## config.mk

```make
export PLATFORM = ihp-sg13g2
export DESIGN_NAME = ebus_io_seq
export DESIGN_NICKNAME = d
export VERILOG_FILES = /design/src/rtl/ebus_pkg.sv /design/src/rtl/ebus_timer.sv /design/src/rtl/ebus_io_seq.sv
export SDC_FILE = /design/constraint.sdc
export NUM_CORES = 1
export LEC_CHECK = 0
export ABC_AREA = 0
export BUFFER_PORTS_ARGS = -buffer_cell sg13g2_buf_2
export CORE_AREA = 18 18 175 209
export CTS_CLUSTER_SIZE = 4
export DETAILED_ROUTE_END_ITERATION = 10
export DIE_AREA = 0 0 193 227
export PLACE_DENSITY = 0.74
export SYNTH_ARGS = -nofsm -noshare
export SYNTH_HDL_FRONTEND = slang
export SYNTH_SLANG_ARGS = --single-unit
export TNS_END_PERCENT = 50
```

## constraint.sdc

```tcl
create_clock -name clk -period 1.65 [get_ports clk]
set_input_delay 0.2475 -clock clk [delete_from_list [all_inputs] [get_ports clk]]
set_output_delay 0.2475 -clock clk [all_outputs]
set_load 0.1 [all_outputs]
```

## src/rtl/ebus_pkg.sv

```systemverilog
// Shared EBUS definitions: function codes, sequencer states and request payload.
package ebus_pkg;

   localparam int unsigned FUNC_W = 3;
   localparam int unsigned DEV_W  = 7;
   localparam int unsigned DS_W   = 8;
   localparam int unsigned DATA_W = 36;

   localparam logic [FUNC_W-1:0] EBUS_CONO  = 3'd0;
   localparam logic [FUNC_W-1:0] EBUS_CONI  = 3'd1;
   localparam logic [FUNC_W-1:0] EBUS_DATAO = 3'd2;
   localparam logic [FUNC_W-1:0] EBUS_DATAI = 3'd3;

   typedef enum logic [2:0] {
      ST_IDLE,
      ST_SETUP,
      ST_DEMAND,
      ST_RELEASE,
      ST_DONE
   } ebusState_t;

   typedef struct packed {
      logic [FUNC_W-1:0] func;
      logic [DEV_W-1:0]  devNum;
      logic [DATA_W-1:0] wrData;
   } ebusReq_t;

   function automatic logic isLegal(input logic [FUNC_W-1:0] f);
      return f <= EBUS_DATAI;
   endfunction

   // CONI/DATAI return data from the device; CONO/DATAO drive it.
   function automatic logic isRead(input logic [FUNC_W-1:0] f);
      return (f == EBUS_CONI) || (f == EBUS_DATAI);
   endfunction

endpackage

```

## src/rtl/ebus_timer.sv

```systemverilog
// Loadable down-counter; expired is high while the count sits at zero.
module ebus_timer #(
   parameter int unsigned WIDTH = 8
) (
   input  logic             clk,
   input  logic             reset,
   input  logic             load,
   input  logic [WIDTH-1:0] loadVal,
   output logic             expired
);

   logic [WIDTH-1:0] count;

   always_ff @(posedge clk) begin
      if (reset)
         count <= '0;
      else if (load)
         count <= loadVal;
      else if (count != '0)
         count <= count - WIDTH'(1);
   end

   assign expired = (count == '0);

endmodule

```

## src/rtl/ebus_io_seq.sv

```systemverilog
// EBUS master sequencer for EBOX I/O instructions: select, demand, release, report.
module ebus_io_seq
   import ebus_pkg::*;
#(
   parameter int unsigned DS_SETUP = 2,
   parameter int unsigned TIMEOUT  = 64
) (
   input  logic        clk,
   input  logic        reset,
   input  logic        start,
   input  logic [2:0]  func,
   input  logic [6:0]  devNum,
   input  logic [35:0] wrData,
   input  logic        piBusy,
   output logic        busy,
   output logic        done,
   output logic        timeout,
   output logic        illegal,
   output logic [35:0] rdData,
   output logic [7:0]  ds,
   output logic        dsStrobe,
   output logic [2:0]  ebusF,
   output logic        ebusDemand,
   input  logic        ebusXfer,
   output logic        ebusDrive,
   output logic [35:0] ebusOut,
   input  logic [35:0] ebusIn
);

   localparam int unsigned CNT_MAX = (TIMEOUT > DS_SETUP) ? TIMEOUT : DS_SETUP;
   localparam int unsigned CNT_W   = $clog2(CNT_MAX) + 1;

   ebusState_t       state;
   ebusState_t       stateNext;
   ebusReq_t         req;
   ebusReq_t         reqSel;
   logic             reqCapture;
   logic             tmrLoad;
   logic [CNT_W-1:0] tmrVal;
   logic             tmrExpired;
   logic             timeoutNext;
   logic             illegalNext;
   logic             rdLatch;
   logic             rdClear;
   logic             busActive;
   logic             writeActive;

   ebus_timer #(.WIDTH(CNT_W)) uTimer (
      .clk     (clk),
      .reset   (reset),
      .load    (tmrLoad),
      .loadVal (tmrVal),
      .expired (tmrExpired)
   );

   // In IDLE the live request feeds the outputs so the first SETUP cycle is already valid.
   always_comb begin
      reqSel = req;
      if (state == ST_IDLE) begin
         reqSel.func   = func;
         reqSel.devNum = devNum;
         reqSel.wrData = wrData;
      end
   end

   always_comb begin
      stateNext   = state;
      reqCapture  = 1'b0;
      tmrLoad     = 1'b0;
      tmrVal      = '0;
      timeoutNext = 1'b0;
      illegalNext = 1'b0;
      rdLatch     = 1'b0;
      rdClear     = 1'b0;
      case (state)
         ST_IDLE: begin
            if (start) begin
               if (!isLegal(func)) begin
                  stateNext   = ST_DONE;
                  illegalNext = 1'b1;
               end else if (!piBusy) begin
                  stateNext  = ST_SETUP;
                  reqCapture = 1'b1;
                  tmrLoad    = 1'b1;
                  tmrVal     = CNT_W'(DS_SETUP - 1);
               end
            end
         end
         ST_SETUP: begin
            if (tmrExpired) begin
               stateNext = ST_DEMAND;
               tmrLoad   = 1'b1;
               tmrVal    = CNT_W'(TIMEOUT - 1);
            end
         end
         ST_DEMAND: begin
            // A transfer arriving on the expiry cycle still completes normally.
            if (ebusXfer) begin
               stateNext = ST_RELEASE;
               rdLatch   = isRead(req.func);
               tmrLoad   = 1'b1;
               tmrVal    = CNT_W'(TIMEOUT - 1);
            end else if (tmrExpired) begin
               stateNext   = ST_DONE;
               timeoutNext = 1'b1;
               rdClear     = 1'b1;
            end
         end
         ST_RELEASE: begin
            if (!ebusXfer) begin
               stateNext = ST_DONE;
            end else if (tmrExpired) begin
               stateNext   = ST_DONE;
               timeoutNext = 1'b1;
            end
         end
         ST_DONE:  stateNext = ST_IDLE;
         default:  stateNext = ST_IDLE;
      endcase
   end

   assign busActive   = (stateNext == ST_SETUP) || (stateNext == ST_DEMAND) ||
                        (stateNext == ST_RELEASE);
   assign writeActive = busActive && !isRead(reqSel.func);

   // State and all outputs registered from the next-state decode.
   always_ff @(posedge clk) begin
      if (reset) begin
         state      <= ST_IDLE;
         req        <= '0;
         busy       <= 1'b0;
         done       <= 1'b0;
         timeout    <= 1'b0;
         illegal    <= 1'b0;
         rdData     <= '0;
         ds         <= '0;
         dsStrobe   <= 1'b0;
         ebusF      <= '0;
         ebusDemand <= 1'b0;
         ebusDrive  <= 1'b0;
         ebusOut    <= '0;
      end else begin
         state      <= stateNext;
         if (reqCapture)
            req <= reqSel;
         busy       <= (stateNext != ST_IDLE);
         done       <= (stateNext == ST_DONE);
         timeout    <= timeoutNext;
         illegal    <= illegalNext;
         if (rdClear)
            rdData <= '0;
         else if (rdLatch)
            rdData <= ebusIn;
         ds         <= busActive ? {reqSel.devNum, 1'b0} : '0;
         ebusF      <= busActive ? reqSel.func : '0;
         dsStrobe   <= (stateNext == ST_SETUP);
         ebusDemand <= (stateNext == ST_DEMAND);
         ebusDrive  <= writeActive;
         ebusOut    <= writeActive ? reqSel.wrData : '0;
      end
   end

endmodule

```

Word level (Yosys, flattened, before mapping)
Index checks and enable logic that the tools add are counted.
Storage, ports and cells
  flip-flop bits (word level): 146
  bits in latches: 0
  bits in writable memories: 0
  memory bits (read-only): 0
  input port bits: 87
  output and inout port bits: 90
  word-level logic and storage cells: 80
  memories kept: 0
Operators by class
  $add $sub $neg: 1
  multipliers: 0
  divide/modulo/power cells: 0
  magnitude comparators: 1
  eq/ne operators: 11
  shift operators: 0
  mux-type cells: 31
  bitwise operators: 4
  reductions and logical operators: 15
Operator list (number)
  $mux 46: 1
  $mux 3: 7
  $eq 3x2->1 const B: 6
  $pmux 6 s3: 1
  $mux 1: 15
  $mux 7: 2
  $eq 3x1->1 const B: 4
  $mux 6: 2
  $pmux 3 s4: 1
  $logic_not 7->1: 1
  $reduce_bool 7->1: 1
  $sub 7x1->7 const B: 1
  $reduce_or 2->1: 3
  $logic_or 1x1->1: 4
  $not 1->1: 4
  $eq 3x3->1 const B: 1
  $le 3x2->1 const B: 1
  $logic_not 3->1: 1
  $pmux 1 s3: 1
  $reduce_bool 3->1: 1
  $reduce_or 3->1: 1
  $pmux 1 s2: 1
  $reduce_bool 2->1: 1
  $logic_and 1x1->1: 1
  $logic_not 1->1: 1

Logic depth before layout (Yosys ltp)
Gate-level depths: netlist of the first run.
  word-level depth: 10
  gate-level depth with buffers: 9
  mapped depth without buffers: 5

Modules after synthesis
From an unflattened synthesis of the first run, not the netlist that was laid out.
Second synthesis, totals
  cell total of the unflattened synthesis: 674
  area, all modules: 12132.7 µm²
By module, submodules not included
  ebus_io_seq: times used 1, cells each 630, area an instance 11437.9 µm², seq. area each 6711.5 µm²
  ebus_timer: times used 1, cells each 44, area an instance 694.8 µm², seq. area each 342.9 µm²

Worst setup path before layout of the first run
Ideal clock, no wire load.
  kind: register to register
  start point: register, netlist name done
  end point: register ebusOut[14]
  setup time: 117 ps
  arrival: 1359 ps
  required time: 1533 ps
  slack: 173 ps
  cell stages (with the launch flop): 9
  buffers on the path: 3
  clock period less this slack: 1477 ps
  cell sequence: dfrbpq_1 -> nor3_2 -> and3_1 -> buf_1 -> or3_1 -> o21ai_1 -> buf_4 -> buf_8 -> nor2_1
RTL lines
  end signal: assignment: RTL line ebus_io_seq.sv:159  | ebusOut <= writeActive ? reqSel.wrData : '0;
  end: declaration: RTL line ebus_io_seq.sv:26  | output logic [35:0] ebusOut,

==> metrics.md, run 1 <==
| Metric | Value |
|---|---|
| Gpl congestion | `between 0.4 and 0.5` |
| Critical-path maximum fanout | `7` |
| Die Y | `227 um` |
| Failing checks | `max-fanout violations` |
| CP Launch Point | `done` |
| First-pass GRT wire length | `about 37000 um` |
| CTS Buf Count | `49` |
| Cts hold-fix bufs | `0` |
| DR vias | `between 5000 and 6000` |
| Worst Tran Pin Value | `slightly above 0.3 ns` |
| GRT overflow | `0` |
| Sequential area share after synthesis | `between 60% and 70%` |
| Per-cell routed wire length | `approximately 23 um` |
| Most common cell after layout, fill and taps aside | `nand2_1` |
| Critical Path RT | `1.90 ns` |
| Yosys reg bits | `around 140` |
| Crit path DAT | `1.76 ns` |
| Root Driver | `buf_8` |
| DP HPWL | `18800 um` |
| Gr usage total | `around 7.4%` |
| Post-DRT Antenna Nets | `0` |
| Fmax | `between 0.6 and 0.7 GHz` |
| # IOs | `approximately 180` |
| Hold slack | `between 0.05 and 0.06 ns` |
| Final period util | `around 90%` |
| Power per cell area | `roughly 660 mW/mm^2` |
| Synthesized area | `approximately 0.012 mm^2` |
| Outcome | `finished, violations left` |
| Vias/cell | `4.93` |
| RR Startpoint | `done` |
| Peak supply drop | `around 5800 uV` |
| Hold Crit Class | `input pin to flip-flop` |
| Final Hold Vio Count | `0` |
| Syn Inst Count | `660` |
| Net count, final | `1138` |
| YS warnings | `1` |
| Area of the multi-input gates | `between 0.004 and 0.005 mm^2` |
| Min Clock Period, post-route | `around 1.5 ns` |
| Predominant post-synthesis flop cell | `dfrbpq_1` |
| FF-to-FF path depth | `7` |
| R2r setup slk | `approximately 0.13 ns` |
| Sum Neg Setup Slack | `0 ns` |
| Drt first-iter violations | `222` |
| CTS H-tree lvls | `5` |
| Setup CP Type | `flip-flop to flip-flop` |
| Area Growth Syn to Fin | `37.4%` |
| Max-slew violation count | `0` |
| Iteration count of the initial detailed-routing pass | `4` |
| Clock skew | `between 0.006 and 0.007 ns` |
| Tapcell count | `0` |
| DIE WIDTH | `between 150 and 200 um` |
| R2R Path End | `ebusOut[12]` |
| Metal4 wire length | `216 um` |
| Worst-Skew Late Latency | `approximately 0.37 ns` |
| CP Launch Type | `flip-flop` |
| Clk sink count | `~140` |
| Most frequent cells in the layout | `nand2_1 (225), buf_2 (185), dfrbpq_1 (144), tiehi (144), a21oi_1 (100)` |
| Metal2 Wirelength | `~13000 um` |
| Metal3 WL | `~11000 um` |
| ANT cells | `0` |
| Max Cap Viol | `0` |
| Mean area per synthesized cell | `approximately 18 um^2` |
| Worst setup path end | `ebusOut[12]` |
| Core area | `~0.030 mm^2` |
| Clk pin slew, worst setup/hold paths | `~0.03 ns` |
| Share of post-route cells with drive strength above 1 | `22.5%` |
| Setup violators final | `0` |
| Clk buf depth | `3` |
| Fill cell count | `roughly 1700` |
| Slew HR | `87.8%` |
| Max-fanout violation count | `1` |
| WL final | `between 20000 and 25000 um` |
| DRC errors left | `0` |
| TritonCTS clock tree | `built` |
| Vias in the first global route | `around 5500` |
| I/O Buffers | `about 180` |
| Critical Path Sink Type | `flip-flop` |
| Largest net degree at the start of global routing | `17` |
| Post-synth cell types | `29` |
| FF+latch area | `0.00705 mm^2` |
| Rows | `50` |
| Unrepaired setup endpoints after global routing | `no` |
| Initial antenna violation count | `0` |
| Die Area | `0.0438 mm^2` |
| P_leak | `0.937 uW` |
| Starting density of the core | `between 30% and 40%` |
what timing repair did:
action | 4_1_cts | 5_1_grt
setup buffers | 0 | 0
endpoints found under the setup margin | 0 | 4
resized for setup | 0 | 1
stage by stage:
stage                     setup WS (ns)  util (%)  total power (uW)  std cells  instance area, um^2
after floorplan                   0.173         -              6070        803                12600
after global placement            0.189      48.5              6360       1000                14400
final                             0.135      53.9             10500       1065                16000
after CTS                         0.123      53.9             10600       1065                15900
after global routing             0.0172      53.9             10900       1065                16000
after detailed placement          0.130      48.5              6380       1000                14400
cells by family after synthesis:
| kind of cell | count (synthesis) | share of synthesized area (%) |
|---|---|---|
| and+or+nand+nor | 312 | 20.4 |
| DFF | 144 | 60.8 |
| AOI/OAI and AO/OA | 107 | 8.41 |
| buffers and inverters | 55 | 4.13 |
| muxes | 37 | 5.78 |
| xor gates and xnor gates | 3 | 0.375 |
| other | 2 | 0.125 |
routing by layer:
metal	vias to the layer above	track usage, %	part of all wire [%]
Metal5	-	0	0
Metal1	2914	-	-
Metal3	50	11.6	44
Metal4	0	0	0.90
Metal2	2287	18.6	55
sequential cells by signal, indices dropped and copies added (netlist names):
name and cells:
ds 7, state 2, done 1, illegal 1, req 46, rdData 36, ebusDrive 1, ebusDemand 1
uTimer.count 7, ebusF 3, ebusOut 36, dsStrobe 1, timeout 1, busy 1
worst min path at each step:
stage / slack (ns) / end / cells past startpoint / startpoint
2_1_floorplan: 0.25 / uTimer.count[6] / 2 / uTimer.count[6]
3_3_place_gp: 0.27 / uTimer.count[6] / 2 / uTimer.count[6]
3_5_place_dp: 0.27 / uTimer.count[6] / 2 / uTimer.count[6]
4_1_cts: 0.02 / rdData[12] / 3 / ebusIn[12]
5_1_grt: 0.02 / rdData[12] / 3 / ebusIn[12]
6_report: 0.05 / rdData[12] / 3 / ebusIn[12]
power by group:
group          internal (uW)  total [uW]  switching, uW
registers               4990        5060           69.8
logic                    443        1290            845
clock network           2900        4160           1260
total                   8330       10500           2180
cell usage after synthesis, types with 3 or more instances:
library cell / number / share of area [%]
inv_1: 5 / 0.23
o21ai_1: 6 / 0.47
buf_1: 31 / 1.9
buf_2: 14 / 1.1
and2_1: 3 / 0.23
nor2_1: 54 / 3.4
nand2_1: 225 / 14
and3_1: 3 / 0.33
or2_1: 4 / 0.31
a21oi_1: 100 / 7.8
nor3_1: 5 / 0.39
buf_8: 3 / 0.61
mux2_1: 37 / 5.8
nand2b_1: 7 / 0.55
dfrbpq_1: 144 / 61
area by class of cell:
class                           instances  area share, %
Clock buffer                           49           9.43
Clock inverter                         16          0.546
Inverter                                5          0.171
Multi-Input combinational cell        459           25.5
Sequential cell                       144           44.2
Tie cell                              145           6.60
Timing Repair Buffer                  247           13.5
worst max-delay path: stages (launching register included):
cell	delay (ns)
dfrbpq_1	0.22
nor3_2	0.21
buf_1	0.21
buf_1	0.22
buf_1	0.24
mux2_1	0.21
nand2_1	0.04
nor2_1	0.04
(Power assumes the default switching activity.)
==> inputs of run 2 (changes only) <==
--- a/config.mk
+++ b/config.mk
@@ -7,10 +7,10 @@
 export LEC_CHECK = 0
 export ABC_AREA = 0
 export BUFFER_PORTS_ARGS = -buffer_cell sg13g2_buf_2
-export CORE_AREA = 18 18 175 209
+export CORE_AREA = 18 18 159 231
 export CTS_CLUSTER_SIZE = 4
 export DETAILED_ROUTE_END_ITERATION = 10
-export DIE_AREA = 0 0 193 227
+export DIE_AREA = 0 0 177 249
 export PLACE_DENSITY = 0.74
 export SYNTH_ARGS = -nofsm -noshare
 export SYNTH_HDL_FRONTEND = slang
==> run 2 against run 1 <==
Sequential share of layout area fell by 1.8 points. Maximum frequency increased by 0.33%. Clock skew increased by 0.023 ns. The flow still finishes with violations (max-fanout violations). Via count increased by 3.3%. Largest power group unchanged. Largest cell class unchanged.
==> metrics.md, run 2 (synthesized netlist as in run 1, its figures left out) <==
| Metric | Value |
|---|---|
| P_leak | `between 0.9 and 1 uW` |
| I/O Buffers | `~180` |
| First-pass GRT wire length | `36900 um` |
| Most frequent CP cell | `buf_2` |
| Min-delay src | `ebusIn[12]` |
| Max-fanout violation count | `1` |
| Sum Neg Setup Slack | `0 ns` |
| Initial antenna violation count | `0` |
| Gpl congestion | `between 0.4 and 0.5` |
| Clock skew | `0.0287 ns` |
| Core area | `roughly 0.030 mm^2` |
| Crit path DAT | `between 1.5 and 2 ns` |
| Power per cell area | `636 mW/mm^2` |
| Worst-path cell chain | `nor4_2 > a221oi_1 > or3_1 > o21ai_1 > buf_2 > buf_2 > buf_1 > nor2_1` |
| Fmax | `0.662 GHz` |
| Worst-Skew Late Latency | `~0.38 ns` |
| Min Clock Period, post-route | `approximately 1.5 ns` |
| Worst Tran Pin Value | `0.240 ns` |
| Sw Ratio | `around a fifth` |
| # IOs | `around 180` |
| Setup CP Type | `flip-flop to flip-flop` |
| Root Driver | `buf_8` |
| Net count, final | `1182` |
| GRT overflow | `0` |
| Peak supply drop | `~6200 uV` |
| Largest net degree at the start of global routing | `17` |
| CP Launch Type | `flip-flop` |
| RR Startpoint | `uTimer.count[1]` |
| DR vias | `approximately 5400` |
| DIE WIDTH | `about 180 um` |
| DRC errors left | `0` |
| Critical Path Sink Type | `flip-flop` |
| Clk sink count | `roughly 140` |
| DP HPWL | `between 15000 and 20000 um` |
| Metal3 WL | `about 11000 um` |
| Vias in the first global route | `~5400` |
| Gr usage total | `under 10%` |
| Final Hold Vio Count | `0` |
| Slew HR | `roughly 90%` |
| Internal | `8390 uW` |
| Drt first-iter violations | `around 230` |
| Sequential power share | `between 40% and 50%` |
| Clk buf depth | `3` |
| Outcome | `finished, violations left` |
| Largest register FFs | `46` |
| Failing checks | `max-fanout violations` |
| Starting density of the core | `about two fifths` |
| ANT cells | `0` |
| Vias/cell | `just under 5` |
| Die Y | `249 um` |
| Share of post-route cells with drive strength above 1 | `between 20% and 30%` |
| WL final | `around 25000 um` |
| CP peak stage delay | `between 0.2 and 0.3 ns` |
| Rows | `56` |
| Power share of the clock group | `between 30% and 40%` |
| Reg with most FFs | `req` |
| Pre-CTS WS | `0.0586 ns` |
| Switching power | `about 2200 uW` |
| Metal2 Wirelength | `around 14000 um` |
| Critical-path maximum fanout | `8` |
| Most common cell after layout, fill and taps aside | `nand2_1` |
| Critical Path RT | `~1.9 ns` |
| Worst setup margin | `0.140 ns` |
| Max-slew violation count | `0` |
| Cell family with most CP delay | `simple AND/OR/NAND/NOR gates` |
| Die Area | `around 0.044 mm^2` |
| TritonCTS clock tree | `built` |
| Worst path slowest cell | `nor4_2` |
| CP Launch Point | `uTimer.count[1]` |
| Post-DRT Antenna Nets | `0` |
| Fill cell count | `between 1500 and 2000` |
| Tapcell count | `0` |
| Area Growth Syn to Fin | `43.4%` |
| Final period util | `about nine tenths` |
| Combinational cell fraction of total power | `between 10% and 20%` |
| CTS H-tree lvls | `5` |
| Hold Crit Class | `input pin to flip-flop` |
| Largest registers | `req x46, ebusOut x36, rdData x36` |
| Most frequent cells in the layout | `nand2_1 (225), buf_2 (186), dfrbpq_1 (144), tiehi (144), a21oi_1 (100)` |
| Metal4 wire length | `262 um` |
| Iteration count of the initial detailed-routing pass | `4` |
| Per-cell routed wire length | `around 22 um` |
| Clk pin slew, worst setup/hold paths | `around 0.03 ns` |
| Max Cap Viol | `0` |
| WP buf/inv | `3` |
| CTS Buf Count | `approximately 50` |
| Setup violators final | `0` |
## run 2: what timing repair did
action                                  CTS  global route
setup buffers                             0             3
endpoints found under the setup margin    0            40
hold buffers                              0            44
gates resized for setup                   0             4
hold endpoints to repair                  0            53
## run 2: worst paths after layout
kind / end / slack [ns] / cells after the start
worst max-delay path: ebusOut[27] / 0.14 / 8
worst min-delay path: rdData[12] / 0.06 / 3
worst max register to register: ebusOut[27] / 0.14 / 8
worst min register to register: req[45] / 0.29 / 1
## run 2: routing by layer
metal   GRT usage [%]  part of all wire [%]
Metal2           19.1                    56
Metal3           11.4                    43
Metal4              0                   1.1
Metal5              0                     0
## run 2: area by class of cell
class | count | area [um^2] | share of cell area [%]
Sequential cell | 144 | 7050 | 42.4
Tie cell | 145 | 1050 | 6.32
Clock inverter | 16 | 87.1 | 0.523
Multi-Input combinational cell | 459 | 4070 | 24.4
Inverter | 5 | 27.2 | 0.164
Timing Repair Buffer | 291 | 2850 | 17.1
Clock buffer | 49 | 1500 | 9.04
## run 2: power groups by stage
stage | Combinational (uW) | Sequential [uW] | Clock, uW
global route | 1480 | 5070 | 4420
CTS | 1280 | 5060 | 4220
finish | 1350 | 5060 | 4170
global placement | 1260 | 5090 | 0
detailed placement | 1270 | 5100 | 0
floorplan | 664 | 5410 | 0
## run 2: tightest hold or removal path: stages
cell	delay, ns
buf_2	0.06
nand2_1	0.03
a21oi_1	0.06
## run 2: per-stage QoR
stage          instance area (um^2)  total power [uW]  hold slack (ns)  util, %  std cells
2_1_floorplan                 12600              6070            0.254        -        803
3_3_place_gp                  14300              6360            0.265     48.0        997
3_5_place_dp                  14300              6370            0.278     48.0        997
4_1_cts                       15900             10600           0.0340     53.4       1062
5_1_grt                       16600             11000          0.00338     55.9       1109
6_report                      16600             10600           0.0570     55.9       1109
